--- src/rtl/bsg_reg_bank.sv ---
`default_nettype none
// +--------------------------------------------------------------------------+
// | Module   : bsg_reg_bank                                                  |
// | Purpose  : Memory-mapped register bank for the BSG bus slave. NUM_REGS   |
// |            registers of DATA_WIDTH bits sit at consecutive addresses     |
// |            starting at BASE_ADDR. A transfer is an address beat, then a  |
// |            data beat, then a one-cycle response. All register contents   |
// |            are driven in parallel on regs_out.                           |
// | Ports    : SYS_CLK    - clock, all logic on posedge                      |
// |            rst        - synchronous active-high reset                    |
// |            valid      - master beat valid                                |
// |            write      - 1=write / 0=read, sampled on the address beat    |
// |            addr_in    - register address, sampled on the address beat    |
// |            data_in    - write data, sampled on the data beat             |
// |            ready      - slave accepts a beat this cycle                  |
// |            resp_valid - one-cycle response strobe                        |
// |            resp_err   - address error, qualified by resp_valid           |
// |            data_out   - response data, held between responses            |
// |            regs_out   - reg i at [i*DATA_WIDTH +: DATA_WIDTH]            |
// | Macro    : BSG_REG_ERR_EN - when defined, out-of-range transfers raise   |
// |            resp_err; otherwise resp_err is constant 0.                   |
// | Revision : 1.0 - initial release                                         |
// +--------------------------------------------------------------------------+
module bsg_reg_bank #(
  parameter int                    DATA_WIDTH = 8,
  parameter int                    ADDR_WIDTH = 8,
  parameter int                    NUM_REGS   = 3,
  parameter logic [ADDR_WIDTH-1:0] BASE_ADDR  = 8'h10
) (
  input  logic                           SYS_CLK,
  input  logic                           rst,
  input  logic                           valid,
  input  logic                           write,
  input  logic [ADDR_WIDTH-1:0]          addr_in,
  input  logic [DATA_WIDTH-1:0]          data_in,
  output logic                           ready,
  output logic                           resp_valid,
  output logic                           resp_err,
  output logic [DATA_WIDTH-1:0]          data_out,
  output logic [NUM_REGS*DATA_WIDTH-1:0] regs_out
);

  typedef enum logic [1:0] {
    S_IDLE = 2'd0,
    S_DATA = 2'd1,
    S_RESP = 2'd2
  } state_t;

  // The window is checked one bit wider than the address so that a window
  // touching 2**ADDR_WIDTH cannot wrap and alias low addresses.
  localparam logic [ADDR_WIDTH:0] c_base  = {1'b0, BASE_ADDR};
  localparam logic [ADDR_WIDTH:0] c_limit = (ADDR_WIDTH+1)'({1'b0, BASE_ADDR} + NUM_REGS);

`ifdef BSG_REG_ERR_EN
  localparam logic c_err_en = 1'b1;
`else
  localparam logic c_err_en = 1'b0;
`endif

  state_t                  state_q, state_d;
  logic                    ready_q;
  logic                    resp_valid_q;
  logic                    resp_err_q;
  logic [DATA_WIDTH-1:0]   data_out_q;
  logic [DATA_WIDTH-1:0]   regs_q [NUM_REGS];
  logic [ADDR_WIDTH-1:0]   addr_q;
  logic                    write_q;

  logic                    w_beat;
  logic                    w_in_range;
  logic [ADDR_WIDTH-1:0]   w_offset;
  logic [DATA_WIDTH-1:0]   w_rd_data;

  assign w_beat     = valid && ready_q;
  assign w_in_range = ({1'b0, addr_q} >= c_base) && ({1'b0, addr_q} < c_limit);
  assign w_offset   = addr_q - BASE_ADDR;

  // Current contents of the addressed register; 0 when outside the window.
  always_comb begin
    w_rd_data = '0;
    for (int i = 0; i < NUM_REGS; i++) begin
      if (w_in_range && (w_offset == ADDR_WIDTH'(i))) begin
        w_rd_data = regs_q[i];
      end
    end
  end

  always_comb begin
    state_d = state_q;
    case (state_q)
      S_IDLE:  if (w_beat) state_d = S_DATA;
      S_DATA:  if (w_beat) state_d = S_RESP;
      S_RESP:  state_d = S_IDLE;
      default: state_d = S_IDLE;
    endcase
  end

  always_ff @(posedge SYS_CLK) begin
    if (rst) begin
      state_q      <= S_IDLE;
      ready_q      <= 1'b0;
      resp_valid_q <= 1'b0;
      resp_err_q   <= 1'b0;
      data_out_q   <= '0;
      addr_q       <= '0;
      write_q      <= 1'b0;
      for (int i = 0; i < NUM_REGS; i++) begin
        regs_q[i] <= '0;
      end
    end else begin
      state_q      <= state_d;
      // ready is registered from the next state so it drops exactly for RESP
      ready_q      <= (state_d != S_RESP);
      resp_valid_q <= 1'b0;
      resp_err_q   <= 1'b0;

      if ((state_q == S_IDLE) && w_beat) begin
        addr_q  <= addr_in;
        write_q <= write;
      end

      if ((state_q == S_DATA) && w_beat) begin
        resp_valid_q <= 1'b1;
        resp_err_q   <= c_err_en & ~w_in_range;
        if (!w_in_range) begin
          data_out_q <= '0;
        end else if (write_q) begin
          data_out_q <= data_in;
        end else begin
          data_out_q <= w_rd_data;
        end
        for (int i = 0; i < NUM_REGS; i++) begin
          if (write_q && w_in_range && (w_offset == ADDR_WIDTH'(i))) begin
            regs_q[i] <= data_in;
          end
        end
      end
    end
  end

  assign ready      = ready_q;
  assign resp_valid = resp_valid_q;
  assign resp_err   = resp_err_q;
  assign data_out   = data_out_q;

  for (genvar g = 0; g < NUM_REGS; g++) begin : g_regs_out
    assign regs_out[g*DATA_WIDTH +: DATA_WIDTH] = regs_q[g];
  end

endmodule
`default_nettype wire

--- config.mk ---
export PLATFORM = asap7
export DESIGN_NAME = bsg_reg_bank
export DESIGN_NICKNAME = d
export VERILOG_FILES = /design/src/rtl/bsg_reg_bank.sv
export SDC_FILE = /design/constraint.sdc
export NUM_CORES = 1
export LEC_CHECK = 0
export ABC_AREA = 1
export BUFFER_PORTS_ARGS = -buffer_cell BUFx2_ASAP7_75t_R
export CORE_MARGIN = 3
export CORE_UTILIZATION = 24
export CORNER = TC
export CTS_CLUSTER_SIZE = 40
export DETAILED_ROUTE_END_ITERATION = 16
export GPL_ROUTABILITY_DRIVEN = 0
export PLACE_DENSITY = 0.53
export SLEW_MARGIN = 15
export SYNTH_ARGS = -nofsm -noshare
export SYNTH_HDL_FRONTEND = slang
export SYNTH_SLANG_ARGS = --single-unit
export TNS_END_PERCENT = 10
--- constraint.sdc ---
# times in ps, capacitances in fF
create_clock -name SYS_CLK -period 315 [get_ports SYS_CLK]
set_input_delay 63 -clock SYS_CLK [delete_from_list [all_inputs] [get_ports SYS_CLK]]
set_output_delay 63 -clock SYS_CLK [all_outputs]
set_load 1 [all_outputs]
==> results.py, run 1 <==
metrics = {
    "clocking": {
        "tritoncts_num_sinks": 44,
        "cts.repair.resized": 0,
        "insertion_delay_ps": 57,
        "clockBufferDepth": 2,
        "tritoncts": "built",
        "numCtsBuffers": 5,
        "clk_pin_slew_ps": 25,
        "htreeDepth": 2,
        "clock-root-buffer": "BUFx4_ASAP7_75t_R",
        "post-cts-setup-buffers": 0,
        "post_cts_hold_buffer_count": 0,
    },
    "layout": {
        "multi_input_area_um2": 18.7,
        "fraction_of_layout_cells_with_a_size_suffix_above_1": 0.308,
        "seq_area_um2": 12.8,
        "syn2layout_area_growth_pct": 18.5,
        "antenna-diode-count": 0,
        "num-fill-cells": 699,
        "nNetsFinal": 345,
    },
    "yosys": {
        "netlist_instances": 272,
        "syn-cell-area_um2": 34.8,
        "most_repeated_cell_in_the_gate_level_netlist_after_synthesis": "OAI21x1_ASAP7_75t_R",
        "synthesis.yosys.warnings": 1,
        "synth-async-reset-ratio": 0,
        "synth_top_area_frac": 0.369,
        "synth_seq_area_share": 0.369,
        "dominant_register_cell_in_the_synthesized_netlist": "DFFHQNx1_ASAP7_75t_R",
        "synth_fp_nets": 292,
        "yosysTopAreaCell": "DFFHQNx1_ASAP7_75t_R",
        "syn_avg_cell_area_um2": 0.128,
        "number_of_register_bits_inferred_by_synthesis": 44,
        "synth.top_cells.by_area": "DFFHQNx1_ASAP7_75t_R 37%, OAI21x1_ASAP7_75t_R 16%, NAND2x1_ASAP7_75t_R 9.8%, NOR2x1_ASAP7_75t_R 7.5%, INVx1_ASAP7_75t_R 5.0%",
        "synth_cell_types": 26,
        "synth.cells.most_frequent": "47 x OAI21x1_ASAP7_75t_R, 44 x DFFHQNx1_ASAP7_75t_R, 40 x INVx1_ASAP7_75t_R",
    },
    "pwr": {
        "p_int_w": 0.000229,
        "leakage_nw": 37.0,
        "power_frac_clock": 0.315,
        "combPwrFrac": 0.140,
        "pwr-share-seq": 0.545,
        "p_sw_w": 0.0000853,
        "p_sw_frac": 0.271,
        "report.power.total_w": 0.000315,
        "vdd.ir_drop.worst_mv": 1.70,
        "cellPowerDensity_nw_per_um2": 7630,
    },
    "status": {
        "outcome": "completed",
    },
    "worst_setup_path": {
        "critical_path.max_stage_delay_ps": 66,
        "cp_data_required_time_ps": 359,
        "timing.critical_path.buf_inv": 0,
        "worst-path-max-fanout": 16,
        "critPathKind": "reg -> reg",
        "endpoint_arrival_time_on_the_critical_path_ps": 326,
        "endpoint_kind": "flip-flop",
        "timing.critical_path.slowest_stage_cell": "DFFHQNx1_ASAP7_75t_R",
        "critical_path.startpoint_type": "flip-flop",
        "largest_delay_contributor_family_on_the_critical_path": "simple AND/OR/NAND/NOR gates",
        "crit_chain": "NAND2x2 > NOR3x2 > NAND3x1 > NOR2x1 > NOR2x2 > NAND2x1 > OAI21x1",
    },
    "route": {
        "final_antenna_net_count": 0,
        "routed_via_density": 5.43,
        "detailedRoute.firstPassIterationCount": 4,
        "wl_per_cell_um": 1.95,
        "drt_drc_violations_left": 0,
        "initialDrtViolationCount": 15,
        "dr_total_vias": 2230,
        "routed_wl_um": 801,
    },
    "worst_hold_path": {
        "class_of_the_tightest_hold_or_removal_check": "in -> reg",
    },
    "global_route": {
        "number_of_global_route_vias_before_repair": 2111,
        "grt_start_max_net_pins": 18,
        "globalRouteOverflowTotal": 0,
        "grt_util_all_layers": 0.0300,
        "grt_pass1_wl_um": 1180,
    },
    "sta": {
        "maximum_clock_skew_at_final_layout_ps": 2.89,
        "timing.fmax_mhz": 3540,
        "worstMarginPinSlew_ps": 109,
        "timing_max_transition_violations_final": 0,
        "rsz0062_at_grt": "false",
        "finalCriticalPeriod_ps": 282,
        "final_setup_violation_count": 0,
        "hold_viol": 0,
        "fin_setup_tns_ps": 0,
        "slew-limit-headroom": 0.660,
        "period_share": 0.896,
    },
    "place": {
        "io_buffers": 53,
        "post-dp-hpwl_um": 674,
    },
    "die": {
        "core-area_um2": 139,
        "num_io_pins": 55,
        "die_w_um": 18.0,
        "count_of_standard_cell_rows": 43,
        "die_height_um": 18.0,
        "initial_core_util": 0.250,
        "design.die.area_um2": 326,
    },
    "flow_run": {
        "max_cap_viol_count": 0,
    },
}
-- final cells by class --
class / count / share of cell area
multi-input combinational: 171 / 0.453
sequential: 44 / 0.311
timing repair buffer: 58 / 0.106
tap: 86 / 0.0608
inverter: 44 / 0.0491
clock buffer: 7 / 0.0191
tie: 1 / 0.00106
-- metal layers --
layer / wire length, um / vias to the layer above / track usage / share of wire
M1: - / 957 / - / -
M2: 336 / 1152 / 0.0619 / 0.42
M3: 313 / 81 / 0.0491 / 0.39
M4: 70 / 38 / 0.0159 / 0.087
M5: 80 / 2 / 0.0227 / 0.10
M6: 0 / 0 / 0 / 0
M7: 0 / - / 0 / 0
-- kinds of logic (layout without fill, tap and decap cells) --
logic type             Yosys count  count (layout)  synth area share
AO/OA/AOI/OAI                   75              75             0.250
buffers and inverters           56             109            0.0934
flip-flops                      44              44             0.369
other                            1               1           0.00126
AND/OR/NAND/NOR                 96              96             0.287
-- worst register-to-register path, delay by kind of cell, from the launching register on --
kind,cells,stage delay [ps]
DFF,1,66
AOI/OAI and AO/OA,1,11
and+or+nand+nor,6,192
-- power groups by stage --
stage	combinational, W	sequential, W	clock (W)
6_report	0.0000439	0.000172	0.0000991
3_5_place_dp	0.0000444	0.000179	0
3_3_place_gp	0.0000444	0.000179	0
2_1_floorplan	0.0000382	0.000178	0
5_1_grt	0.0000465	0.000172	0.000107
4_1_cts	0.0000445	0.000172	0.000102
-- stage by stage --
| stage | instances | setup WS (ps) | utilization | instance area [um^2] | hold WS, ps |
|---|---|---|---|---|---|
| final | 411 | 32.7 | 0.296 | 41.2 | 26.0 |
| after global routing | 411 | 19.9 | 0.296 | 41.2 | 22.3 |
| after CTS | 411 | 35.9 | 0.296 | 41.2 | 24.1 |
| after detailed placement | 404 | 33.2 | 0.291 | 40.5 | 66.9 |
| after global placement | 404 | 31.6 | 0.291 | 40.5 | 67.2 |
| after floorplan | 272 | 34.6 | - | 34.8 | 68.4 |
-- cell usage in the layout (no fill, tap or decap) --
master                instances
AND3x1_ASAP7_75t_R            1
INVx3_ASAP7_75t_R             1
OR3x1_ASAP7_75t_R             8
TIELOx1_ASAP7_75t_R           1
OAI21x1_ASAP7_75t_R          47
OA211x2_ASAP7_75t_R           5
BUFx10_ASAP7_75t_R            1
NOR2x1_ASAP7_75t_R           30
AND2x2_ASAP7_75t_R            1
AOI21x1_ASAP7_75t_R           4
NOR2x2_ASAP7_75t_R            3
NAND3x2_ASAP7_75t_R           2
BUFx2_ASAP7_75t_R            54
INVx2_ASAP7_75t_R             2
INVx4_ASAP7_75t_R             1
BUFx3_ASAP7_75t_R             4
NAND2x2_ASAP7_75t_R           8
NAND2x1_ASAP7_75t_R          39
NAND3x1_ASAP7_75t_R           2
INVx1_ASAP7_75t_R            40
OA21x2_ASAP7_75t_R           10
DFFHQNx1_ASAP7_75t_R         44
BUFx4_ASAP7_75t_R             5
AO21x1_ASAP7_75t_R            5
BUFx6f_ASAP7_75t_R            1
AOI211x1_ASAP7_75t_R          4
NOR3x2_ASAP7_75t_R            2
-- state kept, by name (all words and copies together) (netlist names) --
signal and cells:
regs_q 24, addr_q 8, data_out 8, state_q 2, ready 1, write_q 1
-- final timing paths --
check | startpoint | end | slack [ps] | depth (start not counted)
worst max-delay path | addr_q[7] | regs_q[0][21] | 33 | 7
worst min-delay path | addr_in[4] | addr_q[4] | 26 | 2
worst max register to register | addr_q[7] | regs_q[0][21] | 33 | 7
worst min register to register | data_out[6] | data_out[6] | 67 | 3
No activity file was read; power rests on OpenSTA's default activity.
==> inputs of run 2 (changes only) <==
--- a/config.mk
+++ b/config.mk
@@ -13,6 +13,7 @@
 export CTS_CLUSTER_SIZE = 40
 export DETAILED_ROUTE_END_ITERATION = 16
 export GPL_ROUTABILITY_DRIVEN = 0
+export GPL_TIMING_DRIVEN = 0
 export PLACE_DENSITY = 0.53
 export SLEW_MARGIN = 15
 export SYNTH_ARGS = -nofsm -noshare
==> run 2 against run 1 <==
- register-to-register slack got worse by 9 ps
- via count rose by 4.7%
- first-iteration DRC count rose by 130%
- cell area rose by 4.4%
- global-route usage rose by 0.20 points
- final cell count rose by 2.9%
- worst setup slack got worse by 8.6 ps
- combinational power rose by 11%
==> results.py, run 2 (synthesis gave the netlist of run 1 again) <==
metrics = {
    "status": {
        "outcome": "completed",
    },
    "place": {
        "placedInstanceArea_um2": 41.1,
        "io_buffers": 52,
        "place_inst": 410,
        "post-dp-hpwl_um": 699,
    },
    "sta": {
        "timing_max_transition_violations_final": 0,
        "fin_setup_tns_ps": 0,
        "timing.fmax_mhz": 3440,
        "rsz0062_at_grt": "false",
        "hold_viol": 0,
        "slew-limit-headroom": 0.680,
        "finalCriticalPeriod_ps": 291,
        "final_setup_violation_count": 0,
        "maximum_clock_skew_at_final_layout_ps": 3.59,
        "worstMarginPinSlew_ps": 102,
        "period_share": 0.923,
    },
    "clocking": {
        "numCtsBuffers": 5,
        "tritoncts": "built",
        "post_cts_hold_buffer_count": 0,
        "cts.repair.resized": 0,
        "clockBufferDepth": 2,
        "tritoncts_num_sinks": 44,
        "clock-root-buffer": "BUFx4_ASAP7_75t_R",
        "clk_pin_slew_ps": 27,
        "insertion_delay_ps": 58,
        "post-cts-setup-buffers": 0,
        "htreeDepth": 2,
    },
    "layout": {
        "antenna-diode-count": 0,
        "finalNonFillerCells": 423,
        "syn2layout_area_growth_pct": 23.7,
        "layout.cells.most_common_list": "58 x BUFx2_ASAP7_75t_R, 47 x OAI21x1_ASAP7_75t_R, 44 x DFFHQNx1_ASAP7_75t_R",
        "number_of_flip_flops_in_the_largest_register": 24,
        "layout_commonest_cell": "BUFx2_ASAP7_75t_R",
        "largest-register": "regs_q",
        "fraction_of_layout_cells_with_a_size_suffix_above_1": 0.332,
        "nNetsFinal": 356,
        "post-route-cell-area_um2": 43.1,
    },
    "pwr": {
        "leakage_nw": 39.5,
        "cellPowerDensity_nw_per_um2": 8720,
        "p_int_w": 0.000284,
        "combPwrFrac": 0.129,
        "p_sw_w": 0.0000908,
        "pwr-share-seq": 0.456,
        "p_sw_frac": 0.242,
        "power_frac_clock": 0.415,
        "vdd.ir_drop.worst_mv": 2.13,
    },
    "worst_setup_path": {
        "endpoint_arrival_time_on_the_critical_path_ps": 337,
        "worst-path-max-fanout": 10,
        "critical_path.startpoint_type": "flip-flop",
        "critPathKind": "reg -> reg",
        "endpoint_kind": "flip-flop",
        "cp_data_required_time_ps": 361,
    },
    "die": {
        "core-area_um2": 139,
        "count_of_standard_cell_rows": 43,
        "design.die.area_um2": 326,
        "die_height_um": 18.0,
        "num_io_pins": 55,
        "initial_core_util": 0.250,
        "die_w_um": 18.0,
    },
    "route": {
        "dr_total_vias": 2335,
        "wl_per_cell_um": 1.96,
        "drt_drc_violations_left": 0,
        "initialDrtViolationCount": 35,
        "detailedRoute.firstPassIterationCount": 4,
        "final_antenna_net_count": 0,
        "routed_wl_um": 829,
        "routed_via_density": 5.52,
    },
    "global_route": {
        "grt_pass1_wl_um": 1260,
        "grt_start_max_net_pins": 15,
        "grt_util_all_layers": 0.0320,
        "number_of_global_route_vias_before_repair": 2255,
        "globalRouteOverflowTotal": 0,
    },
    "flow_run": {
        "max_cap_viol_count": 0,
    },
    "worst_hold_path": {
        "class_of_the_tightest_hold_or_removal_check": "in -> reg",
    },
}
## run 2: changes by cell type in the layout (fill, tap and decap cells not counted)
cell / change
BUFx2_ASAP7_75t_R: +4
BUFx4f_ASAP7_75t_R: +4
BUFx3_ASAP7_75t_R: +3
BUFx24_ASAP7_75t_R: +2
BUFx10_ASAP7_75t_R: -1
BUFx12f_ASAP7_75t_R: +1
BUFx6f_ASAP7_75t_R: -1
## run 2: cell type report
| class | instances | area [um^2] |
|---|---|---|
| fillers | 718 | 96.1 |
| multi-input cells | 171 | 18.7 |
| flip-flops and latches | 44 | 12.8 |
| repair buffers | 57 | 4.23 |
| well taps | 86 | 2.51 |
| inverters | 44 | 2.03 |
| clock buffers | 8 | 1.50 |
| plain buffers | 12 | 1.22 |
| tie cells | 1 | 0.0437 |
## run 2: path summary, 6_finish.rpt
check | from | to | slack (ps) | cells past startpoint
worst max-delay path | addr_q[2] | regs_q[0][13] | 24 | 8
worst min-delay path | addr_in[1] | addr_q[1] | 24 | 2
worst max register to register | addr_q[2] | regs_q[0][13] | 24 | 8
worst min register to register | data_out[3] | data_out[3] | 67 | 3
## run 2: metrics by stage
stage          hold WS [ps]  worst slack, ps  utilization  total power [W]
2_1_floorplan          68.4             34.6            -         0.000216
3_3_place_gp           67.4             12.2        0.295         0.000226
3_5_place_dp           67.4             11.6        0.295         0.000226
4_1_cts                22.9             12.6        0.306         0.000378
5_1_grt                21.5             12.9        0.309         0.000385
6_report               24.2             24.1        0.309         0.000375
## run 2: worst max-delay path, cell delays in order, from the launching register on
cell                  delay, ps
DFFHQNx1_ASAP7_75t_R         67
NAND2x2_ASAP7_75t_R          25
NOR3x2_ASAP7_75t_R           34
NAND3x2_ASAP7_75t_R          32
NOR2x2_ASAP7_75t_R           37
NOR2x2_ASAP7_75t_R           31
BUFx12f_ASAP7_75t_R          29
NAND2x2_ASAP7_75t_R          10
OAI21x1_ASAP7_75t_R           8
## run 2: metal layers
layer  vias to the layer above  global-route usage  wire length [um]
M1                         980                   -                 -
M2                        1225              0.0654               330
M3                          90              0.0532               348
M4                          40              0.0156                66
M5                           0              0.0253                83
M6                           0                   0                 0
M7                           -                   0                 0
## run 2: power groups by stage
stage	registers (W)	clock network, W	logic (W)
floorplan	0.000178	0	0.0000382
global placement	0.000178	0	0.0000476
detailed placement	0.000178	0	0.0000478
CTS	0.000171	0.000159	0.0000479
global route	0.000171	0.000163	0.0000515
finish	0.000171	0.000156	0.0000486
==> inputs of run 3 (changes only) <==
--- a/config.mk
+++ b/config.mk
@@ -7,9 +7,11 @@
 export LEC_CHECK = 0
 export ABC_AREA = 1
 export BUFFER_PORTS_ARGS = -buffer_cell BUFx2_ASAP7_75t_R
+export CAP_MARGIN = 20
 export CORE_MARGIN = 3
 export CORE_UTILIZATION = 24
 export CORNER = TC
+export CTS_BUF_LIST = BUFx4_ASAP7_75t_R
 export CTS_CLUSTER_SIZE = 40
 export DETAILED_ROUTE_END_ITERATION = 16
 export GPL_ROUTABILITY_DRIVEN = 0
==> constraint.sdc (replaced) <==
# times in ps, capacitances in fF
create_clock -name SYS_CLK -period 330 [get_ports SYS_CLK]
set_input_delay 66 -clock SYS_CLK [delete_from_list [all_inputs] [get_ports SYS_CLK]]
set_output_delay 66 -clock SYS_CLK [all_outputs]
set_load 1 [all_outputs]
==> run 3 against run 2 <==
- global-route usage about the same
- critical endpoint unchanged
- largest power group unchanged
- maximum frequency is 4.4% lower
- sequential share of layout area is 0.85 points higher
- wire length shrank 0.48%
- total power shrank 21%
- die area unchanged
- clock skew decreased by 0.33 ps
- clock power down 44%
==> results.py, run 3 (synthesis gave the netlist of run 1 again) <==
metrics = {
    "place": {
        "place_inst": 410,
        "io_buffers": 52,
        "post-dp-hpwl_um": 699,
    },
    "route": {
        "drt_drc_violations_left": 0,
        "route.layer.m2.wl_um": 328,
        "initialDrtViolationCount": 31,
        "final_antenna_net_count": 0,
        "dr_total_vias": 2299,
        "routed_via_density": 5.50,
        "wl_per_cell_um": 1.97,
        "m3_length_um": 348,
        "m4_wirelength_um": 65,
        "detailedRoute.firstPassIterationCount": 4,
        "routed_wl_um": 825,
    },
    "global_route": {
        "number_of_global_route_vias_before_repair": 2249,
        "grt_start_max_net_pins": 15,
        "globalRouteOverflowTotal": 0,
        "grt_pass1_wl_um": 1260,
        "grt_util_all_layers": 0.0320,
    },
    "layout": {
        "fraction_of_layout_cells_with_a_size_suffix_above_1": 0.322,
        "finalNonFillerCells": 418,
        "nNetsFinal": 351,
        "largest-register": "regs_q",
        "layout.cells.most_common_list": "58 x BUFx2_ASAP7_75t_R, 47 x OAI21x1_ASAP7_75t_R, 44 x DFFHQNx1_ASAP7_75t_R",
        "syn2layout_area_growth_pct": 20.2,
        "layout_commonest_cell": "BUFx2_ASAP7_75t_R",
        "antenna-diode-count": 0,
        "number_of_flip_flops_in_the_largest_register": 24,
    },
    "die": {
        "count_of_standard_cell_rows": 43,
        "die_w_um": 18.0,
        "design.die.area_um2": 326,
        "die_height_um": 18.0,
        "initial_core_util": 0.250,
        "core-area_um2": 139,
        "num_io_pins": 55,
    },
    "worst_setup_path": {
        "cp_data_required_time_ps": 376,
        "endpoint_arrival_time_on_the_critical_path_ps": 350,
        "critPathKind": "reg -> reg",
        "worst-path-max-fanout": 10,
        "endpoint_kind": "flip-flop",
        "critical_path.startpoint_type": "flip-flop",
    },
    "sta": {
        "timing_max_transition_violations_final": 0,
        "rsz0062_at_grt": "false",
        "hold_viol": 0,
        "maximum_clock_skew_at_final_layout_ps": 3.26,
        "timing.fmax_mhz": 3290,
        "period_share": 0.921,
        "final_setup_violation_count": 0,
        "worstMarginPinSlew_ps": 101,
        "slew-limit-headroom": 0.684,
        "finalCriticalPeriod_ps": 304,
        "fin_setup_tns_ps": 0,
    },
    "clocking": {
        "clk_pin_slew_ps": 26,
        "numCtsBuffers": 5,
        "clockBufferDepth": 2,
        "cts.repair.resized": 0,
        "post_cts_hold_buffer_count": 0,
        "tritoncts_num_sinks": 44,
        "insertion_delay_ps": 59,
        "tritoncts": "built",
        "post-cts-setup-buffers": 0,
        "htreeDepth": 2,
        "clock-root-buffer": "BUFx4_ASAP7_75t_R",
    },
    "pwr": {
        "cellPowerDensity_nw_per_um2": 7060,
        "vdd.ir_drop.worst_mv": 1.67,
        "leakage_nw": 37.6,
    },
    "worst_hold_path": {
        "class_of_the_tightest_hold_or_removal_check": "in -> reg",
    },
    "flow_run": {
        "max_cap_viol_count": 0,
    },
    "status": {
        "outcome": "completed",
    },
}
[run 3: cell count changes in the layout (fill, tap and decap cells not counted)]
cell and delta:
INVx4_ASAP7_75t_R +2, BUFx24_ASAP7_75t_R -2, BUFx3_ASAP7_75t_R -5, INVx2_ASAP7_75t_R +1, BUFx4f_ASAP7_75t_R -1
[run 3: cell type report]
| cell class | instances | area (um^2) |
|---|---|---|
| well taps | 86 | 2.51 |
| plain buffers | 12 | 1.22 |
| clock buffers | 5 | 0.510 |
| flip-flops and latches | 44 | 12.8 |
| clock inverters | 3 | 0.233 |
| tie cells | 1 | 0.0437 |
| repair buffers | 52 | 3.79 |
| fillers | 723 | 97.3 |
| multi-input cells | 171 | 18.7 |
| inverters | 44 | 2.03 |
[run 3: metrics by stage]
stage | util | total power (W) | area [um^2] | hold slack (ps) | worst slack, ps
2_1_floorplan | - | 0.000207 | 34.8 | 68.4 | 49.6
3_3_place_gp | 0.295 | 0.000216 | 41.1 | 67.4 | 27.2
3_5_place_dp | 0.295 | 0.000216 | 41.1 | 67.4 | 26.6
4_1_cts | 0.301 | 0.000299 | 41.9 | 26.2 | 27.7
5_1_grt | 0.301 | 0.000305 | 41.9 | 24.2 | 12.7
6_report | 0.301 | 0.000295 | 41.9 | 27.7 | 25.9
[run 3: power by group]
group,total (W),switching [W],internal [W]
Sequential,0.000163,0.00000288,0.000160
Combinational,0.0000451,0.0000281,0.0000170
Clock,0.0000870,0.0000557,0.0000313
Total,0.000295,0.0000867,0.000209
[run 3: final timing paths]
check	start	endpoint	slack (ps)	cells past startpoint
worst min register to register	data_out[3]	data_out[3]	67	3
worst min-delay path	addr_in[4]	addr_q[4]	28	2
worst max register to register	addr_q[2]	regs_q[0][13]	26	8
worst max-delay path	addr_q[2]	regs_q[0][13]	26	8
[run 3: layer usage]
metal / share of wire / vias up / global-route usage
M7: 0 / - / 0
M6: 0 / 0 / 0
M5: 0.099 / 0 / 0.0249
M4: 0.079 / 40 / 0.0156
M3: 0.42 / 84 / 0.0530
M2: 0.40 / 1205 / 0.0656
M1: - / 970 / -
[run 3: worst max-delay path, stage by stage (launching register included)]
cell and delay, ps:
DFFHQNx1_ASAP7_75t_R 66, NAND2x2_ASAP7_75t_R 25, NOR3x2_ASAP7_75t_R 34, NAND3x2_ASAP7_75t_R 32
NOR2x2_ASAP7_75t_R 37, NOR2x2_ASAP7_75t_R 41, BUFx12f_ASAP7_75t_R 32, NAND2x2_ASAP7_75t_R 10
OAI21x1_ASAP7_75t_R 8
